<file path="src/rtl/controle_display_erros.sv">
// Round-robin error-display scheduler for the 4-digit multiplexed panel.
// Optional blank frame between holds is compiled in with ERRO_GAP_EN.
module controle_display_erros #(
  parameter int SCAN_DIV   = 50000,
  parameter int HOLD_SCANS = 64
) (
  input  logic       clock,
  input  logic       reset_n,
  input  logic [3:0] erro_req,
  output logic [1:0] sel_contador,
  output logic [3:0] digito_n,
  output logic [1:0] erro_atual,
  output logic       erro_valido,
  output logic [3:0] erro_visto
);

  localparam int DW = (SCAN_DIV > 1) ? $clog2(SCAN_DIV) : 1;
  localparam int FW = (HOLD_SCANS > 1) ? $clog2(HOLD_SCANS) : 1;

  typedef enum logic [1:0] {
    ST_IDLE = 2'd0,
    ST_SHOW = 2'd1,
    ST_NEXT = 2'd2
`ifdef ERRO_GAP_EN
    , ST_GAP = 2'd3
`endif
  } state_t;

  state_t          r_state;
  logic [1:0]      r_ptr;
  logic [DW-1:0]   r_div;
  logic [1:0]      r_dig;
  logic [FW-1:0]   r_frame;
  logic [3:0]      r_pend;

  logic            w_any;
  logic            w_found;
  logic [1:0]      w_sel;
  logic [1:0]      w_idx;
  logic            w_tick;
  logic            w_wrap;
  logic            w_last;

  // First active request scanning circularly from the round-robin pointer.
  always_comb begin
    w_any   = |erro_req;
    w_sel   = r_ptr;
    w_found = 1'b0;
    w_idx   = r_ptr;
    for (int k = 0; k < 4; k++) begin
      w_idx = r_ptr + 2'(k);
      if (!w_found && erro_req[w_idx]) begin
        w_sel   = w_idx;
        w_found = 1'b1;
      end
    end
  end

  assign w_tick = (r_div == DW'(SCAN_DIV - 1));
  assign w_wrap = w_tick && (r_dig == 2'd3);
  assign w_last = w_wrap && (r_frame == FW'(HOLD_SCANS - 1));

  // Panel outputs are registered from the current state, so they trail the
  // state register by one cycle; the completion pulse is delayed to match.
  always_ff @(posedge clock or negedge reset_n) begin
    if (!reset_n) begin
      r_state      <= ST_IDLE;
      r_ptr        <= 2'd0;
      r_div        <= '0;
      r_dig        <= 2'd0;
      r_frame      <= '0;
      r_pend       <= 4'b0000;
      sel_contador <= 2'd0;
      digito_n     <= 4'b1111;
      erro_atual   <= 2'd0;
      erro_valido  <= 1'b0;
      erro_visto   <= 4'b0000;
    end else begin
      r_pend     <= 4'b0000;
      erro_visto <= r_pend;
      if (r_state == ST_SHOW) begin
        sel_contador <= r_dig;
        digito_n     <= ~(4'b0001 << r_dig);
        erro_valido  <= 1'b1;
      end else begin
        sel_contador <= 2'd0;
        digito_n     <= 4'b1111;
        erro_valido  <= 1'b0;
      end

      case (r_state)
        ST_IDLE, ST_NEXT: begin
          r_div   <= '0;
          r_dig   <= 2'd0;
          r_frame <= '0;
          if (w_any) begin
            erro_atual <= w_sel;
            r_ptr      <= w_sel + 2'd1;
            r_state    <= ST_SHOW;
          end else begin
            r_state <= ST_IDLE;
          end
        end
        ST_SHOW: begin
          if (!erro_req[erro_atual]) begin
            r_state <= ST_NEXT;
            r_div   <= '0;
            r_dig   <= 2'd0;
            r_frame <= '0;
          end else begin
            r_div <= w_tick ? '0 : r_div + DW'(1);
            if (w_tick) r_dig <= r_dig + 2'd1;
            if (w_wrap) r_frame <= (r_frame == FW'(HOLD_SCANS - 1)) ? '0 : r_frame + FW'(1);
            if (w_last) begin
              r_pend <= 4'b0001 << erro_atual;
`ifdef ERRO_GAP_EN
              r_state <= ST_GAP;
`else
              r_state <= ST_NEXT;
`endif
            end
          end
        end
`ifdef ERRO_GAP_EN
        ST_GAP: begin
          r_div <= w_tick ? '0 : r_div + DW'(1);
          if (w_tick) r_dig <= r_dig + 2'd1;
          if (w_wrap) r_state <= ST_NEXT;
        end
`endif
        default: r_state <= ST_IDLE;
      endcase
    end
  end

endmodule

</file>
<file path="config.mk">
export PLATFORM = asap7
export DESIGN_NAME = controle_display_erros
export DESIGN_NICKNAME = d
export VERILOG_FILES = /design/src/rtl/controle_display_erros.sv
export SDC_FILE = /design/constraint.sdc
export NUM_CORES = 1
export LEC_CHECK = 0
export BUFFER_PORTS_ARGS = -buffer_cell BUFx4_ASAP7_75t_R
export CAP_MARGIN = 10
export CORE_MARGIN = 1
export CORE_UTILIZATION = 61
export CORNER = TC
export CTS_CLUSTER_SIZE = 20
export DETAILED_ROUTE_END_ITERATION = 16
export PLACE_DENSITY = 0.88
export SLEW_MARGIN = 20
export SYNTH_ARGS = -nofsm -noshare
export SYNTH_HDL_FRONTEND = slang
export SYNTH_SLANG_ARGS = --single-unit
</file>
<file path="constraint.sdc">
# times in ps, capacitances in fF
create_clock -name clock -period 745 [get_ports clock]
set_input_delay 37.25 -clock clock [delete_from_list [all_inputs] [get_ports clock]]
set_output_delay 37.25 -clock clock [all_outputs]
set_load 2 [all_outputs]
</file>
==> flow_summary.ini, run 1 <==
[worst_setup_path]
worst_path_max_delay_cell = DFFASRHQNx1
r2r_cells = 6
worst_path_most_repeated_cell = OR4x1
r2r-start = r_div[0]
reg2reg_slack_ps = 388
path_class = register to register
r2r_end = r_frame[2]
worstSetupEndpointType = register
crit_family = simple AND/OR/NAND/NOR gates
cp_max_fo = 8
path_depth = 6
start_kind = register
cp.required_ps = 780
cp_data_arrival_time_ps = 393
slowest_delay_ps = 83
worst-path-buf-inv = 0
path_cells = OR4x1, OR3x1, OR5x1, OR2x6, OR4x1, OAI21x1

[sta]
finalSetupViolCount = 0
tns_ps = 0
finClkSkew_ps = 6.02
relSlewSlack_pct = 59.4
min_period_over_period_pct = 48.0
max_clock_freq_ghz = 2.80
fin_crit_ps = 357
rsz0062_at_grt = false
finalHoldViolCount = 0
drv_slew = 0
tightest_slew_ps = 130

[status]
status = complete, no violations

[logic_synthesis]
yosysSeqAreaShare_pct = 51.9
syn_area_um2 = 32.9
synth_xor_area_share_pct = 1.46
synth_warnings = 1
synth_comb_area_leader = simple AND/OR/NAND/NOR gates
syn-mean-instance-area_um2 = 0.148
synth_compound_area_share_pct = 15.5
synth_cells = 222
yosys.area_share.simple_pct = 24.4
ys.flop_type = DFFASRHQNx1
synth-async-reset-ratio_pct = 100
synthAdderAreaFrac_pct = 0
yosysUniqueCellTypes = 28
ys_ff_latch = 45

[cells_and_area]
final_cell_mix = 45 x DFFASRHQNx1, 45 x TIEHIx1, 38 x INVx1
synthToLayoutAreaGrowth_pct = 16.6
antenna_cells = 0
final_nets = 292
layout-drive-gt1-share_pct = 19.5

[die]
die_x_um = 9.34
rows = 26
die_y_um = 9.34
initial_core_util_pct = 64.2
ioPinCount = 19
dieArea_um2 = 87.2
core_area_um2 = 51.2

[placed_design]
dp_hpwl_um = 371
port_buffers = 18
routabilityCongestion = 0.525

[clock_network]
clk_pin_slew_worst_paths_ps = 41
cts_buffer_depth = 2
cts_max_level = 2
cts_setup_buffers = 0
cts_buffers = 5
clk_latency_ps = 56
cts_root_buf = BUFx2
cts_sinks = 45
cts_tree = built

[min_path]
hold_path_class = input pin to asynchronous set/reset pin

[power_and_ir_drop]
design_power_total_w = 0.000185
cellPowerDensity_nw_per_um2 = 4820
leakagePower_nw = 24.6
peakVddDrop_mv = 1.20

[global_routing]
gr-usage-m2_pct = 17.3
m3_usage_pct = 14.7
use_m4_pct = 2.48
busiest_layer = M2
grt_max_degree = 46
gr-total-overflow = 0
grt_use_total_pct = 7.49
grt_pass1_wl_um = 841
grt_pass1_vias = 1916

[route]
finalWirelength_um = 498
antenna_left = 0
vias = 2170
routed_via_density = 6.40
wl_per_cell_um = 1.47
first_pass_iters = 2
drtIter0Drc = 47
drc = 0

[run]
maxCapViolations = 0
[timing repair]
item	in CTS	in global routing
gates resized for setup	0	0
hold buffers	1	0
endpoints found under the hold margin	41	0
[metrics by stage]
step	util, %	hold slack [ps]	setup slack, ps	instance area [µm²]	std cells
after floorplan	-	10.6	410	34.8	266
after global placement	73.5	46.7	398	37.6	330
after detailed placement	73.5	47.2	393	37.6	330
after CTS	74.9	9.49	388	38.3	339
after global routing	74.9	9.69	372	38.3	339
final	74.9	10.5	388	38.3	339
[final cells by class]
cell class,instances,area [µm²]
sequential,45,17.1
multi-input combinational,132,13.6
fill,266,12.9
tie,45,1.97
timing repair buffer,19,1.91
inverter,38,1.66
tap,52,1.52
clock buffer,6,0.437
clock inverter,2,0.175
[synthesized netlist by cell type (3+ instances only)]
master / count / area share [%]
OR4x1: 10 / 3.1
OR3x1: 12 / 3.2
INVx1: 38 / 5.1
NAND2x1: 19 / 5.1
AND4x1: 5 / 1.6
NOR3x1: 4 / 2.0
AO22x1: 3 / 1.2
OAI21x1: 9 / 3.2
OR2x2: 9 / 2.4
OA211x2: 4 / 1.4
AND2x2: 4 / 1.1
AO21x1: 12 / 3.2
DFFASRHQNx1: 45 / 52
BUFx2: 5 / 1.1
OA21x2: 7 / 2.2
NOR2x1: 4 / 1.1
AOI21x1: 5 / 1.8
AND3x1: 14 / 3.7
[cells by family (layout without fill, tap and decap cells)]
group | count (synthesis) | count (layout)
flops | 45 | 45
simple gates | 84 | 84
other cells | 1 | 45
xor+xnor | 3 | 3
buf+inv | 44 | 65
compound gates | 45 | 45
[per-layer routing]
metal  routed length [µm]  vias up
M5                     13        0
M2                    191     1199
M3                    246      126
M4                     47       16
M6                      0        0
M1                      -      829
M7                      0        -
[sequential cells by signal, indices dropped and copies added (netlist names)]
name,flops
sel_contador,2
r_ptr,2
r_div,16
r_state,2
erro_atual,2
r_frame,6
erro_valido,1
r_dig,2
digito_n,4
erro_visto,4
r_pend,4
[worst max-delay path by stage]
stage                      end          start  slack, ps
global route         r_div[15]  erro_atual[1]        372
finish              r_frame[2]       r_div[0]        388
floorplan           r_frame[2]       r_div[0]        410
global placement    r_frame[2]       r_div[0]        398
detailed placement   r_div[15]  erro_atual[1]        393
CTS                 r_frame[2]       r_div[0]        388
[power breakdown]
part / switching, W / internal, W / total [W]
Clock: 0.0000228 / 0.00000948 / 0.0000323
Combinational: 0.0000474 / 0.0000334 / 0.0000808
Sequential: 0.0000104 / 0.0000611 / 0.0000714
Total: 0.0000806 / 0.000104 / 0.000185
Power figures use the tool's default switching activity.
==> run 2: changes to the inputs <==
--- a/config.mk
+++ b/config.mk
@@ -8,11 +8,11 @@
 export BUFFER_PORTS_ARGS = -buffer_cell BUFx4_ASAP7_75t_R
 export CAP_MARGIN = 10
 export CORE_MARGIN = 1
-export CORE_UTILIZATION = 61
+export CORE_UTILIZATION = 54
 export CORNER = TC
 export CTS_CLUSTER_SIZE = 20
 export DETAILED_ROUTE_END_ITERATION = 16
-export PLACE_DENSITY = 0.88
+export PLACE_DENSITY = 0.83
 export SLEW_MARGIN = 20
 export SYNTH_ARGS = -nofsm -noshare
 export SYNTH_HDL_FRONTEND = slang
==> constraint.sdc (replaced) <==
# times in ps, capacitances in fF
create_clock -name clock -period 315 [get_ports clock]
set_input_delay 15.75 -clock clock [delete_from_list [all_inputs] [get_ports clock]]
set_output_delay 15.75 -clock clock [all_outputs]
set_load 2 [all_outputs]
==> flow_summary.ini, run 2 (synthesized netlist as in run 1, its figures left out) <==
[cells_and_area]
largest_register_ffs = 16
layout-drive-gt1-share_pct = 26.5
final_cell_mix = 45 x DFFASRHQNx1, 45 x TIEHIx1, 38 x INVx1
top_regs = r_div: 16 flops, r_frame: 6 flops
largest_register = r_div
fillers = 289
antenna_cells = 0
synthToLayoutAreaGrowth_pct = 24.0
final_nets = 318
layout.cells.non_filler = 369

[status]
status = complete, no violations

[global_routing]
grt_pass1_wl_um = 921
grt_use_total_pct = 7.29
gr-total-overflow = 0
grt_pass1_vias = 2143
grt_max_degree = 42

[sta]
min_period_over_period_pct = 97.9
tightest_slew_ps = 176
finalSetupViolCount = 0
tns_ps = 0
drv_slew = 0
finalHoldViolCount = 0
finClkSkew_ps = 6.44
max_clock_freq_ghz = 3.24
fin_crit_ps = 308
relSlewSlack_pct = 45.1

[die]
initial_core_util_pct = 56.3
ioPinCount = 19
die_y_um = 9.80
rows = 28
core_area_um2 = 58.4
dieArea_um2 = 96.1
die_x_um = 9.80

[power_and_ir_drop]
comb_power_share_pct = 46.0
intPower_w = 0.000270
design_power_total_w = 0.000463
power_frac_seq_pct = 36.1
peakVddDrop_mv = 3.85
cellPowerDensity_nw_per_um2 = 11400
switchingPower_w = 0.000193
p_clk_share_pct = 17.9
leakagePower_nw = 29.2
sw_frac_of_total_pct = 41.6

[worst_setup_path]
cp_data_arrival_time_ps = 346
cp.required_ps = 353
path_class = register to register
start_kind = register
worstSetupEndpointType = register
cp_max_fo = 6

[route]
drtIter0Drc = 23
drc = 0
first_pass_iters = 3
wl_per_cell_um = 1.47
routed_via_density = 6.18
antenna_left = 0
finalWirelength_um = 541
vias = 2280

[clock_network]
cts_buffers = 5
clk_pin_slew_worst_paths_ps = 40
cts_root_buf = BUFx2
clk_latency_ps = 55
cts_buffer_depth = 2
cts_tree = built
cts_sinks = 45
cts_max_level = 2

[placed_design]
routabilityCongestion = 0.545
port_buffers = 18
dp_hpwl_um = 407
dp.cells = 353

[min_path]
hold_path_class = input pin to register

[run]
maxCapViolations = 0
==> run 2: cell types whose count changed in the layout (fill, tap and decap cells not counted), sizes merged <==
cell / change
BUF: +27
INV: -1
==> run 2: area by class of cell <==
cell class / count / area [µm²] / area share (%)
Sequential cell: 45 / 17.1 / 41.9
Inverter: 38 / 1.66 / 4.08
Tap cell: 56 / 1.63 / 4.01
Multi-Input combinational cell: 132 / 13.6 / 33.4
Timing Repair Buffer: 45 / 4.13 / 10.1
Clock inverter: 1 / 0.0729 / 0.179
Tie cell: 45 / 1.97 / 4.83
Clock buffer: 7 / 0.612 / 1.50
==> run 2: stage by stage <==
step / util (%) / hold WS [ps] / area, µm² / setup slack (ps)
global route: 69.8 / 11.7 / 40.7 / -0.0535
global placement: 67.5 / 40.7 / 39.4 / 5.25
detailed placement: 67.5 / 40.8 / 39.4 / 1.94
CTS: 69.5 / 14.7 / 40.5 / 5.36
finish: 69.8 / 14.6 / 40.7 / 6.62
floorplan: - / -10.9 / 34.8 / -19.4
==> run 2: final timing paths <==
check | endpoint | cells past startpoint | slack, ps | from
hold / removal | r_ptr[1] | 4 | 15 | erro_req[1]
setup / recovery | r_div[15] | 6 | 7 | r_div[1]
hold reg to reg | erro_visto[3] | 1 | 44 | r_pend[3]
max in group asynchronous | r_div[2] | 5 | 211 | reset_n
min in group asynchronous | digito_n[1] | 5 | 22 | reset_n
setup reg to reg | r_div[15] | 6 | 7 | r_div[1]
==> run 2: worst max-delay path, stage by stage (launching register included) <==
cell         delay [ps]
DFFASRHQNx1          69
OR4x1                44
BUFx3                23
OR3x2                44
OR4x1                54
OR3x1                43
AOI21x1              16
==> run 2: what timing repair did <==
item	in CTS	in global routing
hold buffers	5	0
endpoints found under the hold margin	45	0
pin swaps	1	4
setup buffers	1	2
setup endpoints to repair	1	2
resized for setup	0	1
==> run 2: routing by layer <==
| metal | GRT usage [%] | wire (µm) | vias to the layer above | part of all wire [%] |
|---|---|---|---|---|
| M2 | 16.4 | 206 | 1261 | 38 |
| M7 | 0 | 0 | - | 0 |
| M5 | 2.31 | 11 | 0 | 2.0 |
| M6 | 0 | 0 | 0 | 0 |
| M3 | 14.8 | 270 | 124 | 50 |
| M4 | 2.05 | 52 | 14 | 9.6 |
| M1 | - | - | 881 | - |
==> run 2: power groups by stage <==
stage | combinational (W) | clock, W | sequential (W)
floorplan | 0.000161 | 0 | 0.000170
global placement | 0.000209 | 0 | 0.000171
detailed placement | 0.000211 | 0 | 0.000172
CTS | 0.000213 | 0.0000839 | 0.000167
global route | 0.000224 | 0.0000881 | 0.000169
finish | 0.000213 | 0.0000828 | 0.000167
==> run 3: changes to the inputs <==
--- a/config.mk
+++ b/config.mk
@@ -13,6 +13,7 @@
 export CTS_CLUSTER_SIZE = 20
 export DETAILED_ROUTE_END_ITERATION = 16
 export PLACE_DENSITY = 0.83
+export REMOVE_ABC_BUFFERS = 1
 export SLEW_MARGIN = 20
 export SYNTH_ARGS = -nofsm -noshare
 export SYNTH_HDL_FRONTEND = slang
==> flow_summary.ini, run 3 (synthesized netlist as in run 1, its figures left out) <==
[cells_and_area]
regArea_um2 = 17.1
top_regs = r_div: 16 flops, r_frame: 6 flops
final_nets = 317
layout-drive-gt1-share_pct = 26.0
largest_register_ffs = 16
largest_register = r_div
multi_input_area_um2 = 13.6
final_core_util_pct = 69.6
antenna_cells = 0
fillers = 309
final_cell_mix = 45 x DFFASRHQNx1, 45 x TIEHIx1, 38 x INVx1
synthToLayoutAreaGrowth_pct = 23.6

[clock_network]
clk_latency_ps = 57
cts_tree = built
cts_sinks = 45
cts_root_buf = BUFx2
clk_pin_slew_worst_paths_ps = 42
cts_buffers = 5
cts_buffer_depth = 2
cts_max_level = 2

[die]
die_x_um = 9.80
die_y_um = 9.80
rows = 28
core_area_um2 = 58.4
dieArea_um2 = 96.1
ioPinCount = 19
initial_core_util_pct = 56.3

[global_routing]
grt_pass1_vias = 1970
grt_use_total_pct = 7.05
grt_pass1_wl_um = 888
gr-total-overflow = 0
grt_max_degree = 42

[run]
maxCapViolations = 0

[route]
antenna_left = 0
finalWirelength_um = 546
drc = 0
routed_via_density = 6.05
first_pass_iters = 4
drtIter0Drc = 28
vias = 2225
wl_per_cell_um = 1.48

[worst_setup_path]
path_cells = OR4x1, BUFx3, OR3x1, OR5x1, XNOR2x2, AND2x2
path_class = register to register
cp.required_ps = 356
worstSetupEndpointType = register
cp_data_arrival_time_ps = 351
slowest_delay_ps = 70
worst_path_max_delay_cell = DFFASRHQNx1
start_kind = register
cp_max_fo = 4
reg2reg_slack_ps = 5

[placed_design]
port_buffers = 18
dpl_worst_slack_ps = 8.83
dp_hpwl_um = 406
routabilityCongestion = 0.495

[power_and_ir_drop]
leakagePower_nw = 29.1
cellPowerDensity_nw_per_um2 = 11300
design_power_total_w = 0.000461
peakVddDrop_mv = 4.03

[sta]
finalHoldViolCount = 0
drv_slew = 0
fin_crit_ps = 310
tightest_slew_ps = 181
finClkSkew_ps = 6.44
hold_ws_ps = 13.7
setup_slack_ps = 5.23
min_period_over_period_pct = 98.3
relSlewSlack_pct = 43.5
max_clock_freq_ghz = 3.23
finalSetupViolCount = 0

[min_path]
hold_path_class = input pin to register

[status]
status = complete, no violations
[run 3: cell types whose count changed in the layout (fill, tap and decap cells not counted), sizes merged]
cell,previous run,this run
BUF,52,49
INV,39,41
[run 3: final cells by class]
type	count	share of cell area (%)
Sequential cell	45	42.0
Multi-Input combinational cell	132	33.4
Timing Repair Buffer	44	10.1
Tie cell	45	4.84
Inverter	38	4.09
Tap cell	56	4.02
Clock buffer	5	0.897
Clock inverter	3	0.646
[run 3: routing by layer]
layer | GRT usage, % | part of all wire (%) | wire length (µm) | vias to the layer above
M1 | - | - | - | 879
M2 | 16.3 | 38 | 205 | 1236
M3 | 14.3 | 52 | 283 | 98
M4 | 1.55 | 7.1 | 39 | 12
M5 | 2.27 | 3.1 | 17 | 0
M6 | 0 | 0 | 0 | 0
M7 | 0 | 0 | 0 | -
[run 3: through the flow]
stage	cells	setup TNS, ps	instance area, µm²
finish	368	0	40.6
global route	368	-1.78	40.6
CTS	366	0	40.5
detailed placement	353	0	39.5
global placement	353	0	39.5
floorplan	260	-163	34.3
[run 3: final timing paths]
check / from / endpoint / cells after the start
setup / recovery: r_div[2] / r_div[10] / 6
hold / removal: erro_req[1] / r_ptr[1] / 4
setup reg to reg: r_div[2] / r_div[10] / 6
hold reg to reg: r_pend[1] / erro_visto[1] / 1
max in group asynchronous: reset_n / r_frame[3] / 5
min in group asynchronous: reset_n / digito_n[3] / 5
[run 3: timing repair]
item | CTS | global route
hold buffers | 5 | 0
gates resized for setup | 0 | 0
hold endpoints to repair | 45 | 0
setup buffers | 0 | 2
endpoints found under the setup margin | 0 | 3
[run 3: critical path, delay by kind of cell, from the launching register on]
kind | cells | cell delay, ps
AND/OR/NAND/NOR | 4 | 165
flip-flops | 1 | 70
XOR/XNOR | 1 | 35
buffers and inverters | 1 | 24
[run 3: power by group]
part	internal (W)	switching [W]
clock	0.0000213	0.0000573
sequential	0.000144	0.0000220
combinational	0.0000948	0.000121
total	0.000260	0.000201
